==> src/rtl/acc_frame_receiver.sv <==
// Frame decoder for the accumulator readout byte stream: hunts for a header,
// assembles 8-byte records into four 16-bit words, and flags footer/overflow/errors.
module acc_frame_receiver #(
  parameter int MAX_RECORDS = 512,
  parameter int COUNT_W     = 10
) (
  input  logic               Clock,
  input  logic               Reset,
  input  logic [7:0]         DataIn,
  input  logic               DataReady,
  output logic               ReadEnable,
  output logic [15:0]        SampleDQD,
  output logic [15:0]        SampleDID,
  output logic [15:0]        SampleDQ,
  output logic [15:0]        SampleDI,
  output logic               RecordValid,
  input  logic               RecordAccept,
  output logic               FrameStart,
  output logic               FrameDone,
  output logic               FrameError,
  output logic [COUNT_W-1:0] RecordCount,
  output logic               Busy
);

  typedef enum logic [1:0] {HUNT, HDR2, REC, HOLD} state_t;

  state_t      state, stateNext;
  logic [2:0]  byteIdx;
  logic [55:0] recBuf;
  logic        xfer;
  logic        startNext, doneNext, errNext, recLoad;

  assign xfer = DataReady & ReadEnable;

  always_comb begin
    stateNext = state;
    startNext = 1'b0;
    doneNext  = 1'b0;
    errNext   = 1'b0;
    recLoad   = 1'b0;
    case (state)
      HUNT: if (xfer && DataIn == 8'h80) stateNext = HDR2;
      HDR2: if (xfer) begin
        if (DataIn == 8'h02) begin
          stateNext = REC;
          startNext = 1'b1;
        end else if (DataIn != 8'h80) begin
          stateNext = HUNT;
          errNext   = 1'b1;
        end
      end
      REC: if (xfer) begin
        // recBuf[7:0] holds byte 0 of the group while byte 1 is on DataIn
        if (byteIdx == 3'd1 && recBuf[7:0] == 8'h80 && DataIn == 8'h01) begin
          stateNext = HUNT;
          doneNext  = 1'b1;
        end else if (byteIdx == 3'd1 && RecordCount == COUNT_W'(MAX_RECORDS)) begin
          stateNext = HUNT;
          errNext   = 1'b1;
        end else if (byteIdx == 3'd7) begin
          stateNext = HOLD;
          recLoad   = 1'b1;
        end
      end
      HOLD: if (RecordValid && RecordAccept) stateNext = REC;
      default: stateNext = HUNT;
    endcase
  end

  always_ff @(posedge Clock) begin
    if (Reset) begin
      state       <= HUNT;
      byteIdx     <= 3'd0;
      recBuf      <= '0;
      ReadEnable  <= 1'b0;
      RecordValid <= 1'b0;
      SampleDQD   <= '0;
      SampleDID   <= '0;
      SampleDQ    <= '0;
      SampleDI    <= '0;
      FrameStart  <= 1'b0;
      FrameDone   <= 1'b0;
      FrameError  <= 1'b0;
      RecordCount <= '0;
      Busy        <= 1'b0;
    end else begin
      state       <= stateNext;
      // ReadEnable/RecordValid follow the registered state so neither depends on DataReady
      ReadEnable  <= (stateNext != HOLD);
      RecordValid <= (stateNext == HOLD);
      FrameStart  <= startNext;
      FrameDone   <= doneNext;
      FrameError  <= errNext;
      if (startNext)
        Busy <= 1'b1;
      else if (doneNext || errNext)
        Busy <= 1'b0;
      if (startNext)
        RecordCount <= '0;
      else if (recLoad)
        RecordCount <= RecordCount + COUNT_W'(1);
      if (state == REC && xfer)
        recBuf <= {recBuf[47:0], DataIn};
      if (stateNext != REC)
        byteIdx <= 3'd0;
      else if (state == REC && xfer)
        byteIdx <= byteIdx + 3'd1;
      if (recLoad)
        {SampleDQD, SampleDID, SampleDQ, SampleDI} <= {recBuf, DataIn};
    end
  end

endmodule

==> config.mk <==
export PLATFORM = ihp-sg13g2
export DESIGN_NAME = acc_frame_receiver
export DESIGN_NICKNAME = d
export VERILOG_FILES = /design/src/rtl/acc_frame_receiver.sv
export SDC_FILE = /design/constraint.sdc
export NUM_CORES = 1
export LEC_CHECK = 0
export BUFFER_PORTS_ARGS = -buffer_cell sg13g2_buf_2
export CAP_MARGIN = 20
export CORE_ASPECT_RATIO = 1.2
export CORE_MARGIN = 20
export CORE_UTILIZATION = 45
export CTS_CLUSTER_DIAMETER = 40
export DETAILED_ROUTE_END_ITERATION = 8
export PLACE_DENSITY = 0.64
export SLEW_MARGIN = 20
export SYNTH_ARGS = -nofsm -noshare
export SYNTH_HDL_FRONTEND = slang
export SYNTH_SLANG_ARGS = --single-unit
==> constraint.sdc <==
create_clock -name Clock -period 1.4 [get_ports Clock]
set_input_delay 0.28 -clock Clock [delete_from_list [all_inputs] [get_ports Clock]]
set_output_delay 0.28 -clock Clock [all_outputs]
set_load 0.005 [all_outputs]
==> results.yml, run 1 <==
run_status:
  outcome: "complete, but fails checks"
  failed_checks: "max-fanout violations"
sta:
  timing.clock.skew_ns: 0.00565
  grt_setup_unrepaired: "false"
  worst_slew_pin_slew_ns: 0.255
  min_period_ns: 1.28
  setup_ws_ns: 0.121
  totalNegativeSetupSlack_ns: 0
  max_clock_freq_mhz: 782
  finalCritPeriodShare_pct: 91.4
  setup_viol_count_final: 0
  timing_hold_violations_final: 0
  max_slew_margin_vs_limit_pct: 89.8
  drv_fanout: 1
  timing.final.max_slew_violations: 0
synth:
  synthDominantCellAreaShare_pct: 61.6
  netlist_top_cells_count: "nand2_1 (251), dfrbpq_1 (141), a21oi_1 (121), buf_1 (27), buf_2 (17)"
  seq_area_frac_synth_pct: 61.6
  syn-cell-area_mm2: 0.0112
  yosys.area.top_type: "dfrbpq_1"
  ys_dominant_reg_cell: "dfrbpq_1"
  synth.distinct_cells: 30
  ys_warnings: 1
  synth_cells: 651
  yosysMostFrequentCell: "nand2_1"
  synth_seq_cells: 141
  ys_top_cells_by_area: "dfrbpq_1 (62%), nand2_1 (16%), a21oi_1 (9.8%), buf_1 (1.7%), buf_2 (1.4%)"
  postSynthAreaPerCell_um2: 17.2
clocking:
  clock_tree.buffer_depth: 3
  post-cts-setup-buffer-count: 0
  clock_latency_ns: 0.37
  cts_made_buffers: 49
  cts.clk_slew.worst_paths_ns: 0.03
  clk_root_buffer_cell: "buf_8"
  cts_tree: "done"
  number_of_h_tree_branching_levels: 5
  clock_sink_count: 141
global_routing:
  global_route.usage.metal3_pct: 10.9
  grt_use_metal4_pct: 0
  antenna_found_initial: 0
  largest_net_degree_at_the_start_of_global_routing: 17
  gr-max-usage-layer: "Metal2"
  grt.total_usage_pct: 7.53
  via_count_of_the_first_global_routing_pass: 5309
  grt_use_metal2_pct: 20.3
  grt_overflow: 0
  grt_first_pass_wirelength_um: 34000
drt:
  drt.antenna.violating_nets: 0
  wl_per_cell_um: 22.0
  dr_total_vias: 4992
  route.detailed.drc: 0
  drt-pass1-iter-count: 4
  detail_route.wirelength_um: 21400
  drt_iter0_markers: 151
  drt-vias-per-instance: 5.15
setup_path:
  crit_path_max_fanout: 7
  worstPathBufferInverterCount: 0
  r2r_cells: 5
  timing.reg2reg.setup_slack_ns: 0.12
  critical_path.startpoint_type: "flop"
  slowest_delay_ns: 0.25
  timing.critical_path.required_ns: 1.64
  worst_path_max_delay_cell: "a221oi_1"
  critical_path.reg2reg.startpoint: "RecordCount[2]"
  critical-path-top-delay-family: "simple AND/OR/NAND/NOR gates"
  worstSetupEndpointType: "flop"
  critPathArrivalTime_ns: 1.52
  worst-setup-path-type: "reg -> reg"
  path_cells: "nor4_1, and4_1, nand3_1, a221oi_1, nor2b_1"
  endpoint_of_the_worst_register_to_register_path: "FrameError"
floorplanning:
  placement_rows: 45
  die-area_mm2: 0.0392
  fp.coreArea_mm2: 0.0244
  die_width_um: 184
  pin_count: 92
  initial_core_util_pct: 46.0
  taps: 0
  die_h_um: 213
final_layout:
  finalNetCount: 971
  number_of_inserted_diodes: 0
  post_route_cells_drive_above_1_share_pct: 17.4
  syn_to_final_growth_pct: 32.5
power_and_ir_drop:
  post-layout-total-power_mw: 10.5
  leakage_nw: 680
  vdd_ir_drop_max_v: 0.0144
  areal_power_density_over_the_cells_mw_per_mm2: 704
placement:
  dpl.hpwl_um: 16500
  detailedPlace.worstSlack_ns: 0.105
  gpl.final_weighted_congestion: 0.531
  buffer_ports.inserted: 91
min_path:
  worst_hold_path_type: "in -> reg"
  worstHoldPathCells: 3
  min-delay-start: "DataIn[5]"
  min_delay_worst_endpoint: "SampleDI[5]"
job:
  max_cap_viol_count: 0
==> tightest hold or removal path, stage by stage <==
cell and delay, ns:
buf_2 0.08, nand2_1 0.04, a21oi_1 0.05
==> per-stage QoR <==
| step | util, % | instances | hold WS (ns) | area, um^2 |
|---|---|---|---|---|
| final | 60.9 | 970 | 0.124 | 14900 |
| after global placement | 54.4 | 908 | 0.282 | 13300 |
| after CTS | 60.9 | 970 | 0.111 | 14900 |
| after floorplan | - | 791 | 0.273 | 12200 |
| after global routing | 60.9 | 970 | 0.107 | 14900 |
| after detailed placement | 54.4 | 908 | 0.286 | 13300 |
==> worst max-delay path by stage <==
| stage | from | to | slack, ns | cells past startpoint |
|---|---|---|---|---|
| after floorplan | DataReady | RecordCount[9] | 0.28 | 5 |
| after CTS | RecordCount[2] | FrameError | 0.10 | 5 |
| after detailed placement | DataIn[1] | byteIdx[1] | 0.11 | 5 |
| final | RecordCount[2] | FrameError | 0.12 | 5 |
| after global placement | DataReady | RecordCount[9] | 0.14 | 7 |
| after global routing | byteIdx[1] | SampleDQ[13] | 0.008 | 8 |
==> state kept, by name (all words and copies together) (netlist names) <==
register     count
recBuf          56
byteIdx          3
Busy             1
FrameError       1
FrameDone        1
RecordCount     10
ReadEnable       1
SampleDI        16
state            2
SampleDQD       16
SampleDQ        16
SampleDID       16
FrameStart       1
RecordValid      1
==> cells in the final DEF, fill, tap and decap left out, types with 16 or more instances in the layout <==
cell | netlist | routed
buf_8 | 1 | 36
buf_1 | 27 | 55
dfrbpq_1 | 141 | 141
buf_16 | 0 | 16
tiehi | 1 | 141
nand2_1 | 251 | 251
inv_1 | 3 | 16
a21oi_1 | 121 | 121
buf_2 | 17 | 102
nor2_1 | 16 | 16
==> per-layer routing <==
layer   wire length [um]  up-vias
Metal3              8670       59
Metal4               317        0
Metal5                 0        -
Metal2             12400     2200
Metal1                 -     2733
==> cells by family after synthesis <==
| logic type | synth area share, % |
|---|---|
| other cells | 0.0647 |
| compound gates | 10.4 |
| buf+inv | 3.74 |
| simple gates | 22.4 |
| xor+xnor | 1.81 |
| flops | 61.6 |
==> timing repair <==
| item | CTS | global route |
|---|---|---|
| hold buffers | 0 | 0 |
| setup endpoints to repair | 0 | 1 |
| gates resized for setup | 0 | 1 |
==> where the power goes <==
| part | switching [mW] | internal (mW) |
|---|---|---|
| logic | 0.108 | 0.0346 |
| registers | 0.00356 | 5.46 |
| clock network | 1.45 | 3.41 |
==> area by class of cell <==
class	count	area, um^2
clock buffers	49	1500
inverters	3	16.3
repair buffers	164	1450
clock inverters	13	70.8
tie cells	141	1020
fillers	1290	9550
multi-input cells	459	3890
flip-flops and latches	141	6910
(Power assumes the default switching activity.)
==> inputs of run 2 (changes only) <==
--- a/config.mk
+++ b/config.mk
@@ -9,10 +9,10 @@
 export CAP_MARGIN = 20
 export CORE_ASPECT_RATIO = 1.2
 export CORE_MARGIN = 20
-export CORE_UTILIZATION = 45
+export CORE_UTILIZATION = 30
 export CTS_CLUSTER_DIAMETER = 40
 export DETAILED_ROUTE_END_ITERATION = 8
-export PLACE_DENSITY = 0.64
+export PLACE_DENSITY = 0.45
 export SLEW_MARGIN = 20
 export SYNTH_ARGS = -nofsm -noshare
 export SYNTH_HDL_FRONTEND = slang
==> run 2 against run 1 <==
Core utilization down 20 points. Register-to-register slack better by 0.02 ns. Worst hold slack worse by 0.016 ns. Clock-buffer cell count unchanged. Critical endpoint is now SampleDID[1]. Combinational power about the same. First-iteration DRC count up 3.3%. Non-clock buffer count up 9. The flow still finishes with violations (max-fanout violations).
==> results.yml, run 2 (synthesis gave the netlist of run 1 again) <==
global_routing:
  grt_use_metal2_pct: 16.2
  largest_net_degree_at_the_start_of_global_routing: 17
  grt_use_metal4_pct: 0
  grt_overflow: 0
  grt_first_pass_wirelength_um: 37200
  via_count_of_the_first_global_routing_pass: 5484
  grt.total_usage_pct: 5.99
  antenna_found_initial: 0
  gr-max-usage-layer: "Metal2"
  global_route.usage.metal3_pct: 8.74
final_layout:
  regMostFlops: "recBuf"
  number_of_flip_flops_in_the_largest_register: 56
  n_fill_cell: 2312
  layout.cells.most_common: "nand2_1"
  number_of_inserted_diodes: 0
  instances_no_fill: 979
  post_route_cells_drive_above_1_share_pct: 17.4
  finalNetCount: 980
  multi_input_comb_area_mm2: 0.00389
  seq_cell_area_mm2: 0.00691
  finish.instance_area_mm2: 0.0150
  syn_to_final_growth_pct: 33.3
  fin_util_pct: 40.8
  final_cell_mix: "nand2_1 (251), dfrbpq_1 (141), tiehi (141)"
sta:
  timing.clock.skew_ns: 0.00553
  timing_hold_violations_final: 0
  timing.final.max_slew_violations: 0
  setup_ws_ns: 0.137
  setup_viol_count_final: 0
  finalCritPeriodShare_pct: 90.2
  drv_fanout: 1
  max_clock_freq_mhz: 792
  max_slew_margin_vs_limit_pct: 87.2
  min_period_ns: 1.26
  worst_slew_pin_slew_ns: 0.322
  grt_setup_unrepaired: "false"
setup_path:
  critPathArrivalTime_ns: 1.51
  timing.reg2reg.setup_slack_ns: 0.14
  critical_path.startpoint_type: "flop"
  path_cells: "nand3_1, buf_1, nand2b_2, buf_8, buf_2, buf_1, nand2_1, a21oi_1"
  path_common_cell: "buf_1"
  worst_path_max_delay_cell: "dfrbpq_1"
  worstSetupEndpointType: "flop"
  crit_path_max_fanout: 8
  timing.critical_path.required_ns: 1.65
  slowest_delay_ns: 0.21
  worst-setup-path-type: "reg -> reg"
placement:
  placed_cell_area_mm2: 0.0133
  placed_instances: 913
  detailedPlace.worstSlack_ns: -0.0494
  dpl.hpwl_um: 18300
  gpl.final_weighted_congestion: 0.522
  buffer_ports.inserted: 91
power_and_ir_drop:
  sw_frac_of_total_pct: 15.0
  post-layout-total-power_mw: 10.5
  power.sequential.fraction_pct: 52.1
  areal_power_density_over_the_cells_mw_per_mm2: 701
  p_clk_share_pct: 46.5
  vdd_ir_drop_max_v: 0.0202
  internal_dissipation_mw: 8.91
  leakage_nw: 1420
  power_frac_comb_pct: 1.4
  net_switching_power_figure_mw: 1.57
run_status:
  failed_checks: "max-fanout violations"
  outcome: "complete, but fails checks"
clocking:
  clock_tree.buffer_depth: 3
  number_of_h_tree_branching_levels: 5
  cts.clk_slew.worst_paths_ns: 0.03
  clk_root_buffer_cell: "buf_8"
  cts_tree: "done"
  clock_latency_ns: 0.37
  clock_sink_count: 141
  cts_made_buffers: 49
floorplanning:
  fp.coreArea_mm2: 0.0366
  die_width_um: 217
  taps: 0
  die_h_um: 252
  placement_rows: 55
  die-area_mm2: 0.0545
  pin_count: 92
  initial_core_util_pct: 30.6
drt:
  dr_total_vias: 5022
  drt-vias-per-instance: 5.13
  drt_iter0_markers: 156
  wl_per_cell_um: 23.9
  detail_route.wirelength_um: 23400
  route.detailed.drc: 0
  drt.antenna.violating_nets: 0
  drt-pass1-iter-count: 4
min_path:
  worst_hold_path_type: "in -> reg"
job:
  max_cap_viol_count: 0
-- run 2: cell count changes in the layout (fill, tap and decap cells not counted) --
cell,change
buf_1,+8
buf_4,-1
buf_8,+2
-- run 2: power groups by stage --
stage / logic [mW] / registers [mW] / clock network (mW)
6_report: 0.142 / 5.46 / 4.88
5_1_grt: 0.165 / 5.46 / 5.17
4_1_cts: 0.137 / 5.46 / 4.96
3_5_place_dp: 0.136 / 5.51 / 0
3_3_place_gp: 0.135 / 5.51 / 0
2_1_floorplan: 0.0922 / 5.51 / 0
-- run 2: area by class of cell --
| type | instances | share of cell area (%) |
|---|---|---|
| repair buffers | 173 | 10.3 |
| clock inverters | 13 | 0.473 |
| tie cells | 141 | 6.84 |
| clock buffers | 49 | 10.1 |
| multi-input cells | 459 | 26.0 |
| inverters | 3 | 0.109 |
| flip-flops and latches | 141 | 46.2 |
-- run 2: metrics by stage --
stage / hold slack [ns] / TNS, ns
4_1_cts: 0.0896 / 0
3_5_place_dp: 0.286 / -0.169
5_1_grt: 0.0902 / 0
6_report: 0.108 / 0
2_1_floorplan: 0.273 / 0
3_3_place_gp: 0.289 / -0.0720
-- run 2: layer usage --
metal	vias to the layer above	wire length (um)
Metal1	2750	-
Metal2	2242	13700
Metal3	30	9600
Metal4	0	102
Metal5	-	0
-- run 2: final timing paths --
kind / from / cells after the start / end
setup / recovery: byteIdx[1] / 8 / SampleDID[1]
setup reg to reg: byteIdx[1] / 8 / SampleDID[1]
hold / removal: DataIn[3] / 3 / recBuf[3]
hold reg to reg: SampleDI[2] / 2 / SampleDI[2]
-- run 2: repair_timing --
item                       in CTS  in global routing
hold buffers                    0                  0
setup buffers                   0                  4
gates resized for setup         0                  1
setup endpoints to repair       0                 22
-- run 2: worst max-delay path: cells and delay by family (launching register included) --
kind | cells | cell delay (ns)
compound gates | 1 | 0.07
buf+inv | 4 | 0.47
simple gates | 3 | 0.39
flops | 1 | 0.21
